The PDK used here is IHP SG13G2 with a modified .lib file: the timing, capacitance and power values were changed, while the .lef, .gds and wire RC files are unchanged. All results below are for the modified .lib, and differ from what the original PDK gives.

### src/rtl/mlp_dma_pkg.sv
// Shared types and constants for the MLP DMA read engine.
//   dma_state_e  : read-engine FSM states
//   WordBytes    : byte stride between consecutive memory words
//   fifo_entry_t : one buffered stream word (last flag + data), default 32-bit data
package mlp_dma_pkg;

  localparam int unsigned WordBytes = 4;
  localparam int unsigned DefDWidth = 32;

  typedef enum logic [2:0] {
    IDLE,
    REQ,
    GAP,
    DRAIN,
    FIN
  } dma_state_e;

  typedef struct packed {
    logic                 last;
    logic [DefDWidth-1:0] data;
  } fifo_entry_t;

endpackage

### src/rtl/mlp_dma_fifo.sv
// Synchronous FIFO buffering read words for the stream side.
// Ports:
//   clk_i, rst_i       : clock, async active-high reset
//   push_i / din_i     : write an entry (ignored when full)
//   pop_i              : drop the head entry (ignored when empty)
//   flush_i            : discard all entries (wins over push/pop)
//   full_o, empty_o    : occupancy flags
//   count_o            : number of stored entries
//   head_o             : oldest entry
module mlp_dma_fifo #(
  parameter int unsigned Width = 33,
  parameter int unsigned Depth = 4
) (
  input  logic                   clk_i,
  input  logic                   rst_i,
  input  logic                   push_i,
  input  logic                   pop_i,
  input  logic                   flush_i,
  input  logic [Width-1:0]       din_i,
  output logic                   full_o,
  output logic                   empty_o,
  output logic [$clog2(Depth):0] count_o,
  output logic [Width-1:0]       head_o
);

  localparam int unsigned PtrW = $clog2(Depth);
  localparam int unsigned CntW = PtrW + 1;

  logic [Width-1:0] r_mem [Depth];
  logic [PtrW-1:0]  r_wr_ptr;
  logic [PtrW-1:0]  r_rd_ptr;
  logic [CntW-1:0]  r_count;
  logic             w_push;
  logic             w_pop;

  assign full_o  = (r_count == CntW'(Depth));
  assign empty_o = (r_count == '0);
  assign w_push  = push_i && !full_o;
  assign w_pop   = pop_i && !empty_o;
  assign count_o = r_count;
  assign head_o  = r_mem[r_rd_ptr];

  // Pointers wrap naturally because Depth is a power of two.
  always_ff @(posedge clk_i or posedge rst_i) begin
    if (rst_i) begin
      r_wr_ptr <= '0;
      r_rd_ptr <= '0;
      r_count  <= '0;
      for (int unsigned i = 0; i < Depth; i++) r_mem[i] <= '0;
    end else if (flush_i) begin
      r_wr_ptr <= '0;
      r_rd_ptr <= '0;
      r_count  <= '0;
    end else begin
      if (w_push) begin
        r_mem[r_wr_ptr] <= din_i;
        r_wr_ptr        <= r_wr_ptr + PtrW'(1);
      end
      if (w_pop) r_rd_ptr <= r_rd_ptr + PtrW'(1);
      if (w_push && !w_pop)      r_count <= r_count + CntW'(1);
      else if (!w_push && w_pop) r_count <= r_count - CntW'(1);
    end
  end

endmodule

### src/rtl/mlp_dma_reader.sv
// Burst-read engine: issues sequential single-word reads on the shared memory
// data port and streams the returned words to the MLP datapath.
// Ports:
//   clk_i, rst_i                 : clock, async active-high reset
//   start_i, abort_i             : launch / cancel a transfer
//   base_addr_i, len_i           : byte base address (low 2 bits ignored), word count
//   busy_o, done_o               : engine active, completion pulse
//   dmem_*                       : memory request port (read-only use)
//   m_valid_o/m_ready_i/m_data_o/m_last_o : output word stream
module mlp_dma_reader
  import mlp_dma_pkg::*;
#(
  parameter int unsigned DWidth    = 32,
  parameter int unsigned LenWidth  = 16,
  parameter int unsigned FifoDepth = 4
) (
  input  logic                clk_i,
  input  logic                rst_i,
  input  logic                start_i,
  input  logic                abort_i,
  input  logic [DWidth-1:0]   base_addr_i,
  input  logic [LenWidth-1:0] len_i,
  output logic                busy_o,
  output logic                done_o,
  output logic                dmem_req_o,
  output logic                dmem_write_o,
  output logic [DWidth-1:0]   dmem_addr_o,
  output logic [DWidth-1:0]   dmem_wdata_o,
  input  logic                dmem_ready_i,
  input  logic [DWidth-1:0]   dmem_rdata_i,
  output logic                m_valid_o,
  input  logic                m_ready_i,
  output logic [DWidth-1:0]   m_data_o,
  output logic                m_last_o
);

  localparam int unsigned CntW   = $clog2(FifoDepth) + 1;
  localparam int unsigned FWidth = DWidth + 1;

  dma_state_e          r_state;
  logic [DWidth-1:0]   r_addr;
  logic [LenWidth-1:0] r_remaining;
  logic                r_req;
  logic                r_busy;
  logic                r_done;

  logic                w_push;
  logic                w_pop;
  logic                w_flush;
  logic                w_full;
  logic                w_empty;
  logic                w_room;
  logic [CntW-1:0]     w_count;
  logic [FWidth-1:0]   w_din;
  logic [FWidth-1:0]   w_head;
  logic [DWidth-1:0]   w_aligned_base;

  assign w_aligned_base = base_addr_i & ~(DWidth'(WordBytes) - DWidth'(1));

  // A read data beat is accepted only while our own request is up and not being aborted.
  assign w_push  = (r_state == REQ) && r_req && dmem_ready_i && !abort_i && !w_full;
  assign w_pop   = !w_empty && m_ready_i;
  assign w_flush = abort_i && (r_state != IDLE);
  assign w_din   = {(r_remaining == LenWidth'(1)), dmem_rdata_i};

  // Space for one more word after this edge; no push can coincide with a fresh request decision.
  assign w_room  = (w_count - CntW'(w_pop)) < CntW'(FifoDepth);

  mlp_dma_fifo #(
    .Width (FWidth),
    .Depth (FifoDepth)
  ) u_fifo (
    .clk_i   (clk_i),
    .rst_i   (rst_i),
    .push_i  (w_push),
    .pop_i   (w_pop),
    .flush_i (w_flush),
    .din_i   (w_din),
    .full_o  (w_full),
    .empty_o (w_empty),
    .count_o (w_count),
    .head_o  (w_head)
  );

  // Transfer control: state, address/remaining counters and registered handshake outputs.
  always_ff @(posedge clk_i or posedge rst_i) begin
    if (rst_i) begin
      r_state     <= IDLE;
      r_addr      <= '0;
      r_remaining <= '0;
      r_req       <= 1'b0;
      r_busy      <= 1'b0;
      r_done      <= 1'b0;
    end else if (w_flush) begin
      r_state <= IDLE;
      r_req   <= 1'b0;
      r_busy  <= 1'b0;
      r_done  <= 1'b0;
    end else begin
      r_done <= 1'b0;
      unique case (r_state)
        IDLE: begin
          if (start_i) begin
            r_addr      <= w_aligned_base;
            r_remaining <= len_i;
            r_busy      <= 1'b1;
            if (len_i == '0) begin
              r_state <= FIN;
            end else begin
              r_state <= REQ;
              r_req   <= 1'b1;
            end
          end
        end
        REQ: begin
          if (r_req) begin
            if (dmem_ready_i) begin
              r_req       <= 1'b0;
              r_addr      <= r_addr + DWidth'(WordBytes);
              r_remaining <= r_remaining - LenWidth'(1);
              r_state     <= (r_remaining == LenWidth'(1)) ? DRAIN : GAP;
            end
          end else begin
            // Stalled on a full FIFO: raise the request once a slot frees up.
            r_req <= w_room;
          end
        end
        GAP: begin
          r_state <= REQ;
          r_req   <= w_room;
        end
        DRAIN: begin
          if (w_pop && w_head[DWidth]) r_state <= FIN;
        end
        FIN: begin
          r_state <= IDLE;
          r_busy  <= 1'b0;
          r_done  <= 1'b1;
        end
        default: begin
          r_state <= IDLE;
          r_req   <= 1'b0;
          r_busy  <= 1'b0;
        end
      endcase
    end
  end

  assign busy_o       = r_busy;
  assign done_o       = r_done;
  assign dmem_req_o   = r_req;
  assign dmem_addr_o  = r_addr;
  assign dmem_write_o = 1'b0;
  assign dmem_wdata_o = '0;
  assign m_valid_o    = !w_empty;
  assign m_data_o     = w_head[DWidth-1:0];
  assign m_last_o     = w_head[DWidth];

endmodule
### config.mk
export PLATFORM = ihp-sg13g2
export DESIGN_NAME = mlp_dma_reader
export DESIGN_NICKNAME = d
export VERILOG_FILES = /design/src/rtl/mlp_dma_pkg.sv /design/src/rtl/mlp_dma_fifo.sv /design/src/rtl/mlp_dma_reader.sv
export SDC_FILE = /design/constraint.sdc
export NUM_CORES = 1
export LEC_CHECK = 0
export ABC_AREA = 1
export BUFFER_PORTS_ARGS = -buffer_cell sg13g2_buf_2
export CAP_MARGIN = 0
export CORE_ASPECT_RATIO = 0.5
export CORE_MARGIN = 20
export CORE_UTILIZATION = 45
export DETAILED_ROUTE_END_ITERATION = 8
export HOLD_SLACK_MARGIN = 0.05
export LIB_FILES = /design/modified/sg13g2_stdcell_typ_1p20V_25C.lib
export PLACE_DENSITY_LB_ADDON = 0.12
export SYNTH_ARGS = -nofsm -noshare
export SYNTH_HDL_FRONTEND = slang
export SYNTH_SLANG_ARGS = --single-unit
### constraint.sdc
create_clock -name clk_i -period 3.3 [get_ports clk_i]
set_input_delay 0.33 -clock clk_i [delete_from_list [all_inputs] [get_ports clk_i]]
set_output_delay 0.33 -clock clk_i [all_outputs]
set_load 0.01 [all_outputs]
### ihp-sg13g2_excerpts/config.mk
# Excerpt of ihp-sg13g2/config.mk
# A value set with ?= is a default, which the design's own settings replace.
export DONT_USE_CELLS += \
sg13g2_lgcp_1 \
sg13g2_sighold \
sg13g2_slgcp_1 \
sg13g2_dfrbp_2
export MIN_ROUTING_LAYER    ?= Metal2
export MAX_ROUTING_LAYER    ?= Metal5
### ihp-sg13g2_excerpts/tech.lef
# Excerpt of ihp-sg13g2/lef/sg13g2_tech.lef
LAYER Metal2
  TYPE ROUTING ;
  DIRECTION VERTICAL ;
  PITCH 0.48 ;
  WIDTH 0.20 ;
END Metal2
LAYER Metal3
  TYPE ROUTING ;
  DIRECTION HORIZONTAL ;
  PITCH 0.42 ;
  WIDTH 0.20 ;
END Metal3
LAYER Metal4
  TYPE ROUTING ;
  DIRECTION VERTICAL ;
  PITCH 0.48 ;
  WIDTH 0.20 ;
END Metal4
LAYER Metal5
  TYPE ROUTING ;
  DIRECTION HORIZONTAL ;
  PITCH 0.42 ;
  WIDTH 0.20 ;
END Metal5
# Excerpt of ihp-sg13g2/lef/sg13g2_stdcell.lef
SITE CoreSite
  CLASS CORE ;
  SIZE 0.48 BY 3.78 ;
END CoreSite
### ihp-sg13g2_excerpts/setRC.tcl
# Excerpt of ihp-sg13g2/setRC.tcl
# kohm/um and pF/um, for estimates until the routed wires are extracted.
set_layer_rc -layer Metal2 -resistance 2.53519E-03 -capacitance 1.69121E-04
set_layer_rc -layer Metal3 -resistance 1.54329E-03 -capacitance 1.82832E-04
set_layer_rc -layer Metal4 -resistance 6.31424E-04 -capacitance 1.66454E-04
set_layer_rc -layer Metal5 -resistance 6.84051E-04 -capacitance 8.57431E-05
set_wire_rc -signal -resistance 2.07259E-03 -capacitance 1.73072E-04
set_wire_rc -clock -resistance 2.48603E-03 -capacitance 1.44812E-04
### ihp-sg13g2_excerpts/modified/cells.lib
/* Modified .lib (not the original IHP SG13G2 values) */
/* An excerpt, not the whole library; the values are the modified ones that the flow read. It holds,
   for a selection of cell families, the type with the most instances after synthesis of the first
   run. Some cells of the worst setup path after synthesis of the first run are included. Delay
   tables are given for some arcs of that path, cut to the rows and columns near its slews and
   loads. The other tables are samples, cut to their first index points. Everything else is left
   out. */
/* /design/modified/sg13g2_stdcell_typ_1p20V_25C.lib (modified) */
library (sg13g2_stdcell_typ_1p20V_25C) {
  delay_model : table_lookup;
  capacitive_load_unit (1,pf);
  leakage_power_unit : "1pW";
  time_unit : "1ns";
  voltage_unit : "1V";
  nom_voltage : 1.2;
  power_lut_template (POWER_7x7ds1) {
    variable_1 : input_transition_time;
    variable_2 : total_output_net_capacitance;
  }
  lu_table_template (TIMING_DELAY_7x7ds1) {
    variable_1 : input_net_transition;
    variable_2 : total_output_net_capacitance;
  }
  power_lut_template (passive_POWER_7x1ds1) {
    variable_1 : input_transition_time;
  }
  cell (sg13g2_a21oi_1) {
    area : 9.072;
    cell_leakage_power : 73.2653;
    pin (Y) {
      direction : "output";
      function : "!((A1*A2)+B1)";
      max_capacitance : 0.3;
      internal_power () {
        related_pin : "B1";
        rise_power (POWER_7x7ds1) {
          index_1 ("0.0186, 0.0966, 0.174");
          index_2 ("0.001, 0.0234");
          values ( \
            "0.00158744, 0.00190417", \
            "0.00154536, 0.00172801", \
            "0.00165437, 0.00167382" \
          );
        }
      }
    }
    pin (A1) {
      direction : "input";
      capacitance : 0.00304406;
    }
    pin (A2) {
      direction : "input";
      capacitance : 0.00307998;
    }
    pin (B1) {
      direction : "input";
      capacitance : 0.00290707;
    }
  }
  cell (sg13g2_a21oi_2) {
    area : 14.5152;
    pin (Y) {
      direction : "output";
      function : "!((A1*A2)+B1)";
      max_capacitance : 0.6;
      timing () {
        related_pin : "A1";
        timing_sense : negative_unate;
        timing_type : combinational;
        cell_rise (TIMING_DELAY_7x7ds1) {
          index_1 ("0.0186, 0.0966, 0.174");
          index_2 ("0.001, 0.0468");
          values ( \
            "0.0328707, 0.13746", \
            "0.0518194, 0.162388", \
            "0.0617845, 0.183276" \
          );
        }
      }
    }
    pin (A1) {
      direction : "input";
      capacitance : 0.00587117;
    }
    pin (A2) {
      direction : "input";
      capacitance : 0.00614108;
    }
    pin (B1) {
      direction : "input";
      capacitance : 0.00569651;
    }
  }
  cell (sg13g2_and4_1) {
    area : 14.5152;
    cell_leakage_power : 103.298;
    pin (X) {
      direction : "output";
      function : "(A*B*C*D)";
      max_capacitance : 0.3;
      timing () {
        related_pin : "A";
        timing_sense : positive_unate;
        timing_type : combinational;
        cell_rise (TIMING_DELAY_7x7ds1) {
          index_1 ("0.0186, 0.0966");
          index_2 ("0.001, 0.0234");
          values ( \
            "0.152469, 0.263511", \
            "0.192772, 0.304733" \
          );
        }
      }
    }
    pin (A) {
      direction : "input";
      capacitance : 0.00222758;
    }
    pin (B) {
      direction : "input";
      capacitance : 0.00234604;
    }
    pin (C) {
      direction : "input";
      capacitance : 0.00234172;
    }
    pin (D) {
      direction : "input";
      capacitance : 0.0023492;
    }
  }
  cell (sg13g2_buf_1) {
    area : 7.2576;
    cell_leakage_power : 45.23;
    pin (X) {
      direction : "output";
      function : "A";
      max_capacitance : 0.3;
      timing () {
        related_pin : "A";
        timing_sense : positive_unate;
        timing_type : combinational;
        cell_rise (TIMING_DELAY_7x7ds1) {
          index_1 ("0.0186, 0.0966");
          index_2 ("0.001, 0.0234, 0.039");
          values ( \
            "0.0417488, 0.0968646, 0.133468", \
            "0.0696984, 0.125352, 0.162015" \
          );
        }
      }
    }
    pin (A) {
      direction : "input";
      capacitance : 0.00185598;
    }
  }
  cell (sg13g2_dfrbpq_1) {
    area : 48.9888;
    cell_leakage_power : 311.415;
    pin (Q) {
      direction : "output";
      function : "IQ";
      max_capacitance : 0.3;
      timing () {
        related_pin : "CLK";
        timing_sense : non_unate;
        timing_type : rising_edge;
        cell_rise (TIMING_DELAY_7x7ds1) {
          index_1 ("0.0186, 0.0966, 0.174");
          index_2 ("0.001, 0.0234");
          values ( \
            "0.189138, 0.268083", \
            "0.234598, 0.314239", \
            "0.265658, 0.345152" \
          );
        }
      }
    }
    pin (CLK) {
      direction : "input";
      capacitance : 0.00265889;
      internal_power () {
        rise_power (passive_POWER_7x1ds1) {
          index_1 ("0.0186, 0.0966, 0.174");
          values ( \
            "0.0110468, 0.0106605, 0.0106869" \
          );
        }
      }
    }
    pin (D) {
      direction : "input";
      capacitance : 0.00136284;
    }
    pin (RESET_B) {
      direction : "input";
      capacitance : 0.00488319;
    }
    ff (IQ,IQN) {
      clear : "RESET_B'";
      clocked_on : "CLK";
      next_state : "D";
    }
  }
  cell (sg13g2_inv_1) {
    area : 5.4432;
    cell_leakage_power : 54.1828;
    pin (Y) {
      direction : "output";
      function : "!(A)";
      max_capacitance : 0.3;
    }
    pin (A) {
      direction : "input";
      capacitance : 0.00220794;
    }
  }
  cell (sg13g2_inv_2) {
    area : 7.2576;
    pin (Y) {
      direction : "output";
      function : "!(A)";
      max_capacitance : 0.6;
      timing () {
        related_pin : "A";
        timing_sense : negative_unate;
        timing_type : combinational;
        cell_fall (TIMING_DELAY_7x7ds1) {
          index_1 ("0.0186, 0.0966, 0.174");
          index_2 ("0.001, 0.0468");
          values ( \
            "0.0133232, 0.0551835", \
            "0.0263479, 0.0902817", \
            "0.0330809, 0.116416" \
          );
        }
      }
    }
    pin (A) {
      direction : "input";
      capacitance : 0.00436966;
    }
  }
  cell (sg13g2_mux2_1) {
    area : 18.144;
    cell_leakage_power : 162.584;
    pin (X) {
      direction : "output";
      function : "(!S*A0)+(S*A1)";
      max_capacitance : 0.3;
      timing () {
        related_pin : "A0";
        timing_sense : positive_unate;
        timing_type : combinational;
        cell_rise (TIMING_DELAY_7x7ds1) {
          index_1 ("0.0186, 0.0966, 0.174");
          index_2 ("0.001, 0.0234, 0.039");
          values ( \
            "0.0816506, 0.154637, 0.200513", \
            "0.118354, 0.191684, 0.23766", \
            "0.14333, 0.217583, 0.263707" \
          );
        }
      }
    }
    pin (A0) {
      direction : "input";
      capacitance : 0.00233566;
    }
    pin (A1) {
      direction : "input";
      capacitance : 0.00242307;
    }
    pin (S) {
      direction : "input";
      capacitance : 0.00424226;
    }
  }
  cell (sg13g2_nand2_1) {
    area : 7.2576;
    cell_leakage_power : 43.8726;
    pin (Y) {
      direction : "output";
      function : "!(A*B)";
      max_capacitance : 0.3;
      timing () {
        related_pin : "A";
        timing_sense : negative_unate;
        timing_type : combinational;
        cell_rise (TIMING_DELAY_7x7ds1) {
          index_1 ("0.0186, 0.0966");
          index_2 ("0.001, 0.0234, 0.039");
          values ( \
            "0.029079, 0.111181, 0.166523", \
            "0.0559432, 0.165777, 0.223092" \
          );
        }
      }
    }
    pin (A) {
      direction : "input";
      capacitance : 0.0032611;
    }
    pin (B) {
      direction : "input";
      capacitance : 0.00336528;
    }
  }
  cell (sg13g2_nor2_1) {
    area : 7.2576;
    cell_leakage_power : 33.9986;
    pin (Y) {
      direction : "output";
      function : "!(A+B)";
      max_capacitance : 0.3;
      internal_power () {
        related_pin : "B";
        rise_power (POWER_7x7ds1) {
          index_1 ("0.0186, 0.0966, 0.174");
          index_2 ("0.001, 0.0234");
          values ( \
            "0.00197527, 0.00234472", \
            "0.0019015, 0.00212074", \
            "0.00203776, 0.00210118" \
          );
        }
      }
    }
    pin (A) {
      direction : "input";
      capacitance : 0.00261498;
    }
    pin (B) {
      direction : "input";
      capacitance : 0.00251039;
    }
  }
  cell (sg13g2_nor3_2) {
    area : 16.3296;
    pin (Y) {
      direction : "output";
      function : "!(A+B+C)";
      max_capacitance : 0.6;
      timing () {
        related_pin : "A";
        timing_sense : negative_unate;
        timing_type : combinational;
        cell_rise (TIMING_DELAY_7x7ds1) {
          index_1 ("0.0186, 0.0966");
          index_2 ("0.001, 0.0468");
          values ( \
            "0.0544599, 0.21412", \
            "0.0740145, 0.235459" \
          );
        }
      }
    }
    pin (A) {
      direction : "input";
      capacitance : 0.00495333;
    }
    pin (B) {
      direction : "input";
      capacitance : 0.00494655;
    }
    pin (C) {
      direction : "input";
      capacitance : 0.00479179;
    }
  }
  cell (sg13g2_o21ai_1) {
    area : 9.072;
    cell_leakage_power : 105.111;
    pin (Y) {
      direction : "output";
      function : "!((A1+A2)*B1)";
      max_capacitance : 0.3;
      timing () {
        related_pin : "A1";
        timing_sense : negative_unate;
        timing_type : combinational;
        cell_rise (TIMING_DELAY_7x7ds1) {
          index_1 ("0.0186, 0.0966, 0.174");
          index_2 ("0.001, 0.0234");
          values ( \
            "0.0868939, 0.290715", \
            "0.123953, 0.332842", \
            "0.148049, 0.368895" \
          );
        }
      }
    }
    pin (A1) {
      direction : "input";
      capacitance : 0.00279839;
    }
    pin (A2) {
      direction : "input";
      capacitance : 0.0027727;
    }
    pin (B1) {
      direction : "input";
      capacitance : 0.00266399;
    }
  }
  cell (sg13g2_tielo) {
    area : 7.2576;
    cell_leakage_power : 35.8658;
    pin (L_LO) {
      direction : "output";
      function : "0";
    }
  }
  cell (sg13g2_xnor2_1) {
    area : 14.5152;
    cell_leakage_power : 111.017;
    pin (Y) {
      direction : "output";
      function : "!(A^B)";
      max_capacitance : 0.3;
      timing () {
        related_pin : "A";
        timing_sense : non_unate;
        timing_type : combinational;
        cell_rise (TIMING_DELAY_7x7ds1) {
          index_1 ("0.0186, 0.0966, 0.174");
          index_2 ("0.001, 0.0234, 0.039");
          values ( \
            "0.0451488, 0.154724, 0.229368", \
            "0.0680084, 0.181424, 0.25637", \
            "0.0822092, 0.204485, 0.280078" \
          );
        }
      }
    }
    pin (A) {
      direction : "input";
      capacitance : 0.0053407;
    }
    pin (B) {
      direction : "input";
      capacitance : 0.00483389;
    }
  }
}
Results with the modified .lib:
# Word level (Yosys, flattened, before mapping)

Index checks and enable logic that the tools add are counted.

Register bits: 193
Bits in latches: 0
Memory bits (writable): 0
Bits in read-only memories: 0
Bits of input ports: 86
Output and inout port bits: 102
Word-level logic and storage cells: 115
Memories: 0

Add/subtract/negate cells: 7
$mul: 0
Div/mod/pow operators: 0
Order comparisons: 4
Equal/unequal tests: 16
Shift operators: 0
Multiplexer cells: 40
Bitwise gates (word level): 3
Reduce and logical (&&, ||, !) cells: 32

Operators with widths:

| kind                                                  | count |
|---|---|
| bitwise mux 132 bit                                   | 1 |
| two-way mux 33 bit                                    | 3 |
| two-way mux 32 bit                                    | 3 |
| binary-select mux 33 bit (select 2 bit)               | 1 |
| demux 33 bit (select 2 bit)                           | 1 |
| one-hot mux 32 bit (2 select lines)                   | 1 |
| two-way mux 16 bit                                    | 3 |
| adder 32 x 3 -> 32 bit, second input constant         | 1 |
| one-hot mux 16 bit (2 select lines)                   | 1 |
| two-way mux 3 bit                                     | 9 |
| == test 16 x 1 -> 1 bit, second input constant        | 1 |
| zero test 16 bit                                      | 1 |
| subtractor 16 x 1 -> 16 bit, second input constant    | 1 |
| inequality test 3 x 2 -> 1 bit, second input constant | 5 |
| logical AND 1 bit                                     | 12 |
| one-hot mux 3 bit (4 select lines)                    | 1 |
| two-way mux 1 bit                                     | 10 |
| two-way mux 2 bit                                     | 4 |
| == test 3 x 2 -> 1 bit, second input constant         | 2 |
| == test 3 bit, second input constant                  | 2 |
| >= comparator 3 bit, second input constant            | 2 |
| zero test 3 bit                                       | 2 |
| inequality test 2 bit, second input constant          | 3 |
| inverter 2 -> 3 bit                                   | 2 |
| 20 further kinds                                      | 30 |

# Depth between registers and ports, before layout

Gate-level depths: netlist of the first run.

Word-level depth: 11
Gate-level depth with buffers: 25
Mapped depth without buffers: 25

# Cells and area by module

From an unflattened synthesis of the first run, not the netlist that was laid out.

Cell total of the unflattened synthesis: 1333
Area total of the unflattened synthesis: 19382.2 µm²

By module, submodules not included:

| module         | times used | cells an instance | area each (µm²) | sequential area each (µm²) |
|---|---|---|---|---|
| mlp_dma_fifo   | 1          | 779               | 12898.6         | 6809.4 |
| mlp_dma_reader | 1          | 554               | 6483.6          | 2547.4 |

# Worst setup path after synthesis of the first run

Ideal clock, no wire load.

Path type: flip-flop to flip-flop
From: register r_addr[3], in the netlist dmem_addr_o[3]
To: register r_addr[29], in the netlist dmem_addr_o[29]
Setup time: 0.138 ns
Arrival time: 1.638 ns
Path slack: 1.523 ns
Cell stages (with the launch flop): 26
Buffers on the path: 0
Clock period less this slack: 1.777 ns
Cells stage by stage: dfrbpq_1 > inv_1 > nor3_2 > inv_2 > nor4_2 > inv_2 > nor4_2 > inv_2 > nor4_2 > inv_2 > nor4_2 > inv_2 > nor4_2 > inv_2 > nor4_2 > inv_2 > nor4_2 > inv_2 > nor2_2 > inv_2 > nor2_2 > nor2_1 > nor3_2 > inv_1 > a21oi_2 > inv_1

Longest elaborated chain between the ends: 4

RTL lines:

| element                             | line                  | text |
|---|---|---|
| from (decl)                         | mlp_dma_reader.sv:41  | `logic [DWidth-1:0] r_addr;` |
| from (signal assigned)              | mlp_dma_reader.sv:104 | `r_addr <= w_aligned_base;` |
| from (signal assigned)              | mlp_dma_reader.sv:119 | `r_addr <= r_addr + DWidth'(WordBytes);` |
| adder 32 x 3 -> 32 bit              | mlp_dma_reader.sv:119 |  |
| two-way mux 32 bit                  | mlp_dma_reader.sv:117 | `if (dmem_ready_i) begin` |
| two-way mux 32 bit                  | mlp_dma_reader.sv:116 | `if (r_req) begin` |
| one-hot mux 32 bit (2 select lines) | mlp_dma_reader.sv:101 | `unique case (r_state)` |

Every way passes these cells. The select of a mux whose other input is x is not followed.
A chain may end at the register's enable or synchronous reset.

# Worst setup path after layout of the first run

Ends and elaborated chain as after synthesis.

# Cells and area after synthesis of the first run, for the excerpt's cell types

Cells by type:

| cell type       | count | area (µm²) |
|---|---|---|
| nor2_1          | 270   | 1959.6 |
| a21oi_1         | 211   | 1914.2 |
| inv_1           | 210   | 1143.1 |
| dfrbpq_1        | 191   | 9356.9 |
| buf_1           | 106   | 769.3 |
| inv_2           | 10    | 72.6 |
| xnor2_1         | 9     | 130.6 |
| nand2_1         | 4     | 29.0 |
| o21ai_1         | 3     | 27.2 |
| nor3_2          | 2     | 32.7 |
| mux2_1          | 1     | 18.1 |
| a21oi_2         | 1     | 14.5 |
| and4_1          | 1     | 14.5 |
| tielo           | 1     | 7.3 |
| other types (9) | 307   | 2967.2 |
| total           | 1327  | 18456.7 |

# Worst setup path after synthesis of the first run, arc by arc

Ideal clock, no wire load.

Path type: flip-flop to flip-flop
Launch clock arrival: 0.0000 ns

Arc by arc:

| cell type        | timing arc | transitions  | input transition (ns) | load capacitance (pF) | cell delay (ns) |
|---|---|---|---|---|---|
| dfrbpq_1         | CLK to Q   | rise to rise | 0.0000                | 0.0151                | 0.2280 |
| inv_1            | A to Y     | rise to fall | 0.0864                | 0.0076                | 0.0456 |
| nor3_2           | A to Y     | fall to rise | 0.0324                | 0.0070                | 0.0789 |
| inv_2            | A to Y     | rise to fall | 0.0632                | 0.0101                | 0.0316 |
| nor4_2           | D to Y     | fall to rise | 0.0224                | 0.0044                | 0.0658 |
| inv_2            | A to Y     | rise to fall | 0.0787                | 0.0101                | 0.0350 |
| nor4_2           | D to Y     | fall to rise | 0.0244                | 0.0070                | 0.0786 |
| inv_2            | A to Y     | rise to fall | 0.0949                | 0.0101                | 0.0387 |
| nor4_2           | D to Y     | fall to rise | 0.0266                | 0.0149                | 0.1163 |
| inv_2            | A to Y     | rise to fall | 0.1446                | 0.0070                | 0.0405 |
| nor4_2           | D to Y     | fall to rise | 0.0286                | 0.0149                | 0.1168 |
| inv_2            | A to Y     | rise to fall | 0.1446                | 0.0070                | 0.0405 |
| [... 2 more ...] | -          | -            | -                     | -                     | - |
| nor4_2           | D to Y     | fall to rise | 0.0286                | 0.0149                | 0.1168 |
| inv_2            | A to Y     | rise to fall | 0.1446                | 0.0070                | 0.0405 |
| nor4_2           | D to Y     | fall to rise | 0.0286                | 0.0096                | 0.0918 |
| inv_2            | A to Y     | rise to fall | 0.1111                | 0.0095                | 0.0401 |
| nor2_2           | B to Y     | fall to rise | 0.0278                | 0.0149                | 0.0599 |
| inv_2            | A to Y     | rise to fall | 0.0622                | 0.0071                | 0.0278 |
| nor2_2           | B to Y     | fall to rise | 0.0190                | 0.0052                | 0.0342 |
| nor2_1           | B to Y     | rise to fall | 0.0313                | 0.0046                | 0.0269 |
| nor3_2           | C to Y     | fall to rise | 0.0235                | 0.0022                | 0.0417 |
| inv_1            | A to Y     | rise to fall | 0.0426                | 0.0059                | 0.0302 |
| a21oi_2          | A1 to Y    | fall to rise | 0.0224                | 0.0022                | 0.0366 |
| inv_1            | A to Y     | rise to fall | 0.0294                | 0.0014                | 0.0181 |

Arrival time: 1.6383 ns
Required time: 3.1617 ns
Path slack: 1.5234 ns

Results with the modified .lib:
==> results of run 1 <==
==> flip-flops by register name, indices dropped and copies added (netlist names) <==
name             cells
r_state              3
dmem_addr_o         30
dmem_req_o           1
done_o               1
u_fifo.r_mem       132
u_fifo.count_o       3
r_remaining         16
u_fifo.r_wr_ptr      2
busy_o               1
u_fifo.r_rd_ptr      2
==> area by class of cell <==
class / count / area, um^2 / area share
flip-flops and latches: 191 / 9357 / 0.4161
repair buffers: 281 / 2315 / 0.1030
inverters: 220 / 1216 / 0.05406
multi-input cells: 809 / 7109 / 0.3161
clock buffers: 50 / 2237 / 0.09948
tie cells: 35 / 254.0 / 0.01130
==> how the worst max path moves through the flow <==
stage	start	end	slack [ps]	cells after the start
6_report	dmem_addr_o[3]$_DFFE_PP0P_	dmem_addr_o[29]$_DFFE_PP0P_	1210	25
5_1_grt	dmem_addr_o[3]$_DFFE_PP0P_	dmem_addr_o[31]$_DFFE_PP0P_	960	23
4_1_cts	dmem_addr_o[3]$_DFFE_PP0P_	dmem_addr_o[29]$_DFFE_PP0P_	1200	25
3_5_place_dp	dmem_addr_o[3]$_DFFE_PP0P_	dmem_addr_o[29]$_DFFE_PP0P_	1210	25
3_3_place_gp	dmem_addr_o[3]$_DFFE_PP0P_	dmem_addr_o[31]$_DFFE_PP0P_	1260	23
2_1_floorplan	rst_i	busy_o$_DFFE_PP0P_	230	1
==> metal layers <==
| metal | wire length, um | global-route usage |
|---|---|---|
| Metal5 | 2 | 0 |
| Metal4 | 411 | 0 |
| Metal3 | 15470 | 0.1278 |
| Metal2 | 20810 | 0.2064 |
==> worst max-delay path: stages, from the launching register on <==
cell      delay [ps]
dfrbpq_1         230
inv_1             50
nor3_2            90
inv_2             40
nor4_2            80
inv_2             40
nor4_2           100
inv_2             50
nor4_2           170
inv_2             50
nor4_2           150
inv_2             50
nor4_2           130
inv_2             40
nor4_2           150
inv_2             50
nor4_2           110
inv_2             50
nor2_2            70
inv_2             30
nor2_2            50
nor2_1            40
nor3_2            50
inv_1             40
a21oi_2           40
inv_1             20
==> power by group <==
group,switching [mW],internal [mW]
Combinational,1.59,1.10
Sequential,0.272,4.29
Clock,0.766,1.95
Total,2.63,7.34
==> cells by family (layout without fill, tap and decap cells) <==
logic type | Yosys count | after routing
simple gates | 550 | 550
buf+inv | 326 | 551
compound gates | 249 | 249
flops | 191 | 191
xor+xnor | 9 | 9
other cells | 1 | 35
mux | 1 | 1
==> placed cells by master (no fill, tap or decap), types with 9 or more instances in the layout <==
master | netlist | routed
xnor2_1 | 9 | 9
a21oi_1 | 211 | 211
buf_2 | 0 | 152
a22oi_1 | 31 | 31
buf_16 | 0 | 49
nor4_1 | 9 | 9
nor3_1 | 102 | 102
inv_2 | 10 | 10
nor2_1 | 270 | 270
inv_1 | 210 | 210
nor2b_1 | 151 | 151
dfrbpq_1 | 191 | 191
tielo | 1 | 35
buf_1 | 106 | 129
==> flow_metrics.tcl, run 1 <==
set metrics [dict create \
    critPathRequiredTime_ps 3390 \
    setup_ws_ps 1211 \
    vdd_drop_max_mv 3.149 \
    placed_cell_area_mm2 0.02025 \
    finalInstanceArea_mm2 0.02249 \
    final_layout_size_suffix_gt1_frac 0.1412 \
    grt_max_degree 17 \
    period_share 0.6332 \
    grt.overflow.total 0 \
    synth_compound_area_frac 0.1263 \
    rrSetupSlack_ps 1210 \
    routed_wl_um 36700 \
    postRouteAntennaNets 0 \
    synthTopCellsByArea "dfrbpq_1, nor2_1, a21oi_1" \
    postSynthCellCount 1327 \
    antenna_cells 0 \
    fmax_ghz 0.4786 \
    synth_comb_area_leader "simple AND/OR/NAND/NOR gates" \
    synth_area_mm2 0.01846 \
    violations "max-fanout violations" \
    status "complete, but fails checks" \
    rr_endpoint "dmem_addr_o[29]$_DFFE_PP0P_" \
    r2r_start "dmem_addr_o[3]$_DFFE_PP0P_" \
    ios 188 \
    htreeDepth 5 \
    dieArea_mm2 0.05980 \
    syn_to_final_growth_pct 21.83 \
    crit_type "register to register" \
    synth-main-ff-cell "dfrbpq_1" \
    port-buffer-count 150 \
    dp_slack_ps 1213 \
    clkSlewWorstSetupHoldPaths_ps 20 \
    via_per_inst 5.513 \
    power.total_mw 9.974 \
    relSlewSlack 0.8198 \
    final_nets 1673 \
    drv_fanout 1 \
    fin_util 0.5620 \
    muxShareOfSynthArea 0.0009831 \
    insertion_delay_ps 230 \
    initial_core_util 0.4613 \
    arrival_ps 2180 \
    endpoint_kind "register" \
    hp-start "dmem_rdata_i[8]" \
    period_minus_slack_ps 2089 \
    cts_tree "built" \
    rr_worst_depth 25 \
    whs_ps 279.8 \
    cts-root-buf "buf_16" \
    finalSetupTns_ps 0 \
    min_path_cells 3 \
    core_mm2 0.04001 \
    synthXorXnorAreaFrac 0.007078 \
    clk_path_buf_depth 3 \
    crit_fanout 4 \
    seq_area_frac_synth 0.5070 \
    ys_warn_count 1 \
    hpwl_um 28350 \
    critPathLaunchType "register" \
    antenna_found_initial 0 \
    clock_skew_ps 15.78 \
    max-cap-violations 0 \
    first_iter_violations 369 \
    synthSimpleGateAreaFrac 0.2508 \
    ys_types 23 \
    rsz0062_at_grt "false" \
    synth_common_cells "nor2_1, a21oi_1, inv_1" \
    yosysTopAreaCell "dfrbpq_1" \
    fill_cells 2263 \
    hold_buffers 0 \
    final_cells 1586 \
    hold_class "input pin to register" \
    leakagePower_nw 729.3 \
    finalSetupViolCount 0 \
    gp_congestion 0.5263 \
    drc_errors 0 \
    grt_pass1_wl_um 58950 \
    die_h_um 183.2 \
    die_w_um 326.4 \
    first_pass_iters 4 \
    cts.sinks 191 \
    final-hold-violation-count 0 \
    finalMaxSlewViolations 0 \
    netlist.area_leader.share 0.5070 \
    track_usage 0.08137 \
    avgSynthCellArea_um2 13.91 \
    synth_most_common_cell "nor2_1" \
    tightest_slew_ps 451.9 \
    ys_seq_elements 191 \
    rows 37 \
    wl_per_cell_um 23.14 \
    p_per_area_mw_per_mm2 443.5 \
    whs_endpoint "u_fifo.r_mem[8]$_DFFE_PP0P_" \
    taps 0 \
    grt_pass1_vias 9182 \
    placedCellCount 1536 \
    post-cts-setup-buffer-count 0 \
    num_vias 8743 \
    cts_buffers 49 \
    cts_resized 0 \
]
Power figures use the tool's default switching activity.
==> run 2, diff against run 1 <==
--- a/config.mk
+++ b/config.mk
@@ -5,7 +5,7 @@
 export SDC_FILE = /design/constraint.sdc
 export NUM_CORES = 1
 export LEC_CHECK = 0
-export ABC_AREA = 1
+export ABC_AREA = 0
 export BUFFER_PORTS_ARGS = -buffer_cell sg13g2_buf_2
 export CAP_MARGIN = 0
 export CORE_ASPECT_RATIO = 0.5
==> constraint.sdc (replaced) <==
create_clock -name clk_i -period 2 [get_ports clk_i]
set_input_delay 0.2 -clock clk_i [delete_from_list [all_inputs] [get_ports clk_i]]
set_output_delay 0.2 -clock clk_i [all_outputs]
set_load 0.01 [all_outputs]
Results with the modified .lib:
==> flow_metrics.tcl, run 2 <==
set metrics [dict create \
    yosysTopAreaCell "dfrbpq_1" \
    placedCellCount 1072 \
    netlist.area_leader.share 0.5242 \
    final_cells 1122 \
    finalMaxSlewViolations 0 \
    largest_register "u_fifo.r_mem" \
    largest_reg_flops 132 \
    antenna_found_initial 0 \
    period_minus_slack_ps 1789 \
    crit_type "register to register" \
    grt.overflow.total 0 \
    grt_max_degree 17 \
    taps 0 \
    layout_common_cells "dfrbpq_1, buf_2, mux2_1, buf_1, o21ai_1" \
    drc_errors 0 \
    dieArea_mm2 0.05817 \
    synth_most_common_cell "dfrbpq_1" \
    drv_fanout 1 \
    relSlewSlack 0.8367 \
    fill_cells 1994 \
    postRouteAntennaNets 0 \
    htreeDepth 5 \
    status "complete, but fails checks" \
    synth_common_cells "dfrbpq_1, mux2_1, buf_1" \
    first_pass_iters 4 \
    wl_metal2_um 20190 \
    avgSynthCellArea_um2 20.50 \
    core_mm2 0.03828 \
    insertion_delay_ps 220 \
    ys_warn_count 1 \
    synth-main-ff-cell "dfrbpq_1" \
    leakagePower_nw 724.0 \
    period_share 0.8946 \
    initial_core_util 0.4664 \
    seq_area_frac_synth 0.5242 \
    swShare 0.2403 \
    post-cts-setup-buffer-count 0 \
    highest_layer "Metal4" \
    ys_seq_elements 191 \
    grt_pass1_vias 7865 \
    die_h_um 180.8 \
    via_per_inst 6.399 \
    antenna_cells 0 \
    vdd_drop_max_mv 8.427 \
    routed_wl_um 35860 \
    track_usage 0.08113 \
    cts_resized 0 \
    hold_class "input pin to register" \
    critPathLaunchType "register" \
    final_layout_size_suffix_gt1_frac 0.1881 \
    port-buffer-count 150 \
    first_iter_violations 311 \
    max-cap-violations 0 \
    grt_pass1_wl_um 55810 \
    crit_fanout 5 \
    internal-power_mw 12.02 \
    whs_ps 141.7 \
    rows 36 \
    num_vias 7180 \
    p_per_area_mw_per_mm2 734.4 \
    switchingPower_mw 3.803 \
    cts.sinks 191 \
    critPathRequiredTime_ps 2070 \
    final_nets 1209 \
    finalSetupViolCount 0 \
    clock_skew_ps 5.090 \
    synthTopCellsByArea "dfrbpq_1, mux2_1, mux4_1" \
    violations "max-fanout violations" \
    ios 188 \
    hold_buffers 0 \
    dr_wl_metal4_um 466 \
    final-hold-violation-count 0 \
    finalSetupTns_ps 0 \
    final_common_cell "dfrbpq_1" \
    fmax_ghz 0.5589 \
    cts_tree "built" \
    gp_congestion 0.5260 \
    clk_path_buf_depth 3 \
    syn_to_final_growth_pct 20.71 \
    hpwl_um 27690 \
    rsz0062_at_grt "false" \
    postSynthCellCount 871 \
    synth_area_mm2 0.01785 \
    wl_per_cell_um 31.96 \
    p_clk_frac 0.283 \
    cts_buffers 49 \
    clkSlewWorstSetupHoldPaths_ps 20 \
    comb_power_share 0.230 \
    die_w_um 321.7 \
    seq_power_share 0.486 \
    cts-root-buf "buf_16" \
    arrival_ps 1860 \
    ys_types 34 \
    routed-wl-metal3_um 15210 \
    tightest_slew_ps 409.4 \
    endpoint_kind "register" \
]
run 2: layout make-up:
type	instances	area, um^2	area share
flip-flops and latches	191	9357	0.4342
multi-input cells	530	7185	0.3334
repair buffers	283	2335	0.1084
clock buffers	50	2237	0.1038
tie cells	35	254.0	0.01179
inverters	33	181.4	0.008420
run 2: per-layer routing:
metal | up-vias | global-route usage
Metal1 | 3766 | -
Metal4 | 0 | 0
Metal5 | - | 0
Metal3 | 99 | 0.1259
Metal2 | 3315 | 0.2069
run 2: kinds of logic (layout without fill, tap and decap cells):
kind of cell           after synthesis  after routing  share of synthesized area
AO/OA/AOI/OAI                      150            150                    0.08148
multiplexers                       164            164                     0.2036
XOR/XNOR                             4              4                   0.003252
AND/OR/NAND/NOR                    212            212                     0.1141
buffers and inverters              149            366                    0.07298
other                                1             35                  0.0004066
flip-flops                         191            191                     0.5242
run 2: critical path, cell delays in order (launching register included):
cell      delay, ps
dfrbpq_1        260
and2_1          190
and4_1          370
nand2_2         180
nor3_1          130
buf_1           140
buf_1           170
mux2_1          210
run 2: path summary, 6_finish.rpt:
| path | cells past startpoint | end | startpoint | slack [ps] |
|---|---|---|---|---|
| worst max register to register | 7 | u_fifo.r_mem[129]$_DFFE_PP0P_ | dmem_req_o$_DFFE_PP0P_ | 210 |
| max in group asynchronous | 5 | r_remaining[8]$_DFFE_PP0P_ | rst_i | 1140 |
| worst min-delay path | 3 | r_remaining[2]$_DFFE_PP0P_ | len_i[2] | 140 |
| worst min register to register | 2 | dmem_addr_o[10]$_DFFE_PP0P_ | dmem_addr_o[10]$_DFFE_PP0P_ | 320 |
| min in group asynchronous | 2 | u_fifo.r_mem[102]$_DFFE_PP0P_ | rst_i | 230 |
| worst max-delay path | 7 | u_fifo.r_mem[129]$_DFFE_PP0P_ | dmem_req_o$_DFFE_PP0P_ | 210 |
run 2: power groups by stage:
stage	logic, mW	registers, mW	clock network [mW]
6_report	3.65	7.70	4.48
3_3_place_gp	3.63	7.70	0
5_1_grt	4.08	7.82	4.68
2_1_floorplan	2.57	7.52	0
3_5_place_dp	3.68	7.74	0
4_1_cts	3.70	7.71	4.52
run 2: stage by stage:
step | area, um^2 | utilization | power [mW] | setup slack [ps]
2_1_floorplan | 18100 | - | 10.09 | 272.6
3_3_place_gp | 19310 | 0.5046 | 11.32 | 264.9
3_5_place_dp | 19310 | 0.5046 | 11.42 | 224.5
4_1_cts | 21550 | 0.5630 | 15.94 | 202.0
5_1_grt | 21550 | 0.5630 | 16.58 | 45.19
6_report | 21550 | 0.5630 | 15.83 | 210.8
==> run 3, diff against run 2 <==
--- a/config.mk
+++ b/config.mk
@@ -10,7 +10,7 @@
 export CAP_MARGIN = 0
 export CORE_ASPECT_RATIO = 0.5
 export CORE_MARGIN = 20
-export CORE_UTILIZATION = 45
+export CORE_UTILIZATION = 55
 export DETAILED_ROUTE_END_ITERATION = 8
 export HOLD_SLACK_MARGIN = 0.05
 export LIB_FILES = /design/modified/sg13g2_stdcell_typ_1p20V_25C.lib
Results with the modified .lib:
==> flow_metrics.tcl, run 3 (synthesis results as in run 2) <==
set metrics [dict create \
    via_per_inst 6.538 \
    antenna_found_initial 0 \
    finalMaxSlewViolations 0 \
    final_nets 1211 \
    critPathRequiredTime_ps 2130 \
    htreeDepth 5 \
    cp-startpoint "dmem_req_o$_DFFE_PP0P_" \
    syn_to_final_growth_pct 16.82 \
    critPathLaunchType "register" \
    track_usage 0.09326 \
    cts_buffers 49 \
    core_mm2 0.03077 \
    largest_register "u_fifo.r_mem" \
    finalSetupTns_ps 0 \
    clock_skew_ps 6.679 \
    slowest_stage "and4_1" \
    insertion_delay_ps 280 \
    placedCellCount 1069 \
    grt_pass1_vias 7815 \
    path_cells "and2_1 > and4_1 > nand2_2 > nor3_1 > buf_2 > buf_2 > mux2_1" \
    relSlewSlack 0.8358 \
    crit_top_cell "buf_2" \
    hpwl_um 27020 \
    r2r_start "dmem_req_o$_DFFE_PP0P_" \
    largest_reg_flops 132 \
    wl_per_cell_um 31.38 \
    antenna_cells 0 \
    first_pass_iters 4 \
    crit_buf_inv 2 \
    crit_family "simple AND/OR/NAND/NOR gates" \
    port-buffer-count 150 \
    postRouteAntennaNets 0 \
    cts_resized 0 \
    vdd_drop_max_mv 6.129 \
    layout_common_cells "dfrbpq_1, buf_2, mux2_1, buf_1, o21ai_1" \
    drv_fanout 1 \
    rsz0062_at_grt "false" \
    fmax_ghz 0.5589 \
    taps 0 \
    gp_congestion 0.5336 \
    status "complete, but fails checks" \
    cts-root-buf "buf_8" \
    initial_core_util 0.5801 \
    hold_class "input pin to register" \
    grt.overflow.total 0 \
    slowest_delay_ps 300 \
    power.total_mw 14.59 \
    tightest_slew_ps 411.6 \
    grt_pass1_wl_um 54890 \
    final_layout_size_suffix_gt1_frac 0.1922 \
    period_share 0.8946 \
    arrival_ps 1920 \
    num_vias 7349 \
    die_w_um 294.8 \
    final_cells 1124 \
    crit_fanout 8 \
    max-cap-violations 0 \
    drc_errors 0 \
    final_common_cell "dfrbpq_1" \
    cts.sinks 191 \
    period_minus_slack_ps 1789 \
    clkSlewWorstSetupHoldPaths_ps 20 \
    hp-start "base_addr_i[4]" \
    cts_tree "built" \
    whs_ps 87.50 \
    violations "max-fanout violations" \
    clk_path_buf_depth 3 \
    endpoint_kind "register" \
    dieArea_mm2 0.04935 \
    leakagePower_nw 460.0 \
    grt_max_degree 17 \
    hold_buffers 0 \
    rows 32 \
    p_per_area_mw_per_mm2 699.4 \
    final-hold-violation-count 0 \
    routed_wl_um 35280 \
    first_iter_violations 358 \
    crit_type "register to register" \
    finalSetupViolCount 0 \
    ios 188 \
    die_h_um 167.4 \
]
[run 3: per-layer routing]
| metal | up-vias | track usage | wire length, um |
|---|---|---|---|
| Metal1 | 3767 | - | - |
| Metal2 | 3452 | 0.2416 | 20050 |
| Metal3 | 125 | 0.1413 | 14500 |
| Metal4 | 5 | 0.00008679 | 701 |
| Metal5 | - | 0 | 21 |
[run 3: timing repair]
item,in CTS,in global routing
endpoints found under the setup margin,0,37
hold endpoints to repair,0,0
setup buffers,0,5
[run 3: worst min-delay path, stage by stage]
cell	delay (ps)
buf_2	50
nor2_1	50
a221oi_1	30
[run 3: worst paths after layout]
| kind | slack (ps) | to | cells past startpoint |
|---|---|---|---|
| max | 210 | u_fifo.r_mem[117]$_DFFE_PP0P_ | 7 |
| min | 90 | dmem_addr_o[4]$_DFFE_PP0P_ | 3 |
| max reg2reg | 210 | u_fifo.r_mem[117]$_DFFE_PP0P_ | 7 |
| min reg2reg | 320 | dmem_addr_o[10]$_DFFE_PP0P_ | 2 |
| max in group asynchronous | 1150 | u_fifo.r_mem[46]$_DFFE_PP0P_ | 6 |
| min in group asynchronous | 170 | r_state[2]$_DFFE_PP0P_ | 2 |
[run 3: cell type report]
type	instances	area (um^2)
Sequential cell	191	9357
Inverter	33	181.4
Timing Repair Buffer	285	2359
Fill cell	1402	9918
Clock buffer	50	1519
Tie cell	35	254.0
Multi-Input combinational cell	530	7185
[run 3: metrics by stage]
step,util,cell area (um^2),setup WS (ps)
after global placement,0.6271,19300,148.4
after floorplan,-,18100,272.6
after global routing,0.6777,20850,85.94
after detailed placement,0.6271,19300,88.99
after CTS,0.6765,20820,81.19
final,0.6777,20850,210.8
[run 3: power breakdown]
part / internal [mW] / switching [mW] / total, mW
clock: 2.14 / 1.08 / 3.23
sequential: 7.09 / 0.622 / 7.71
combinational: 1.71 / 1.94 / 3.65
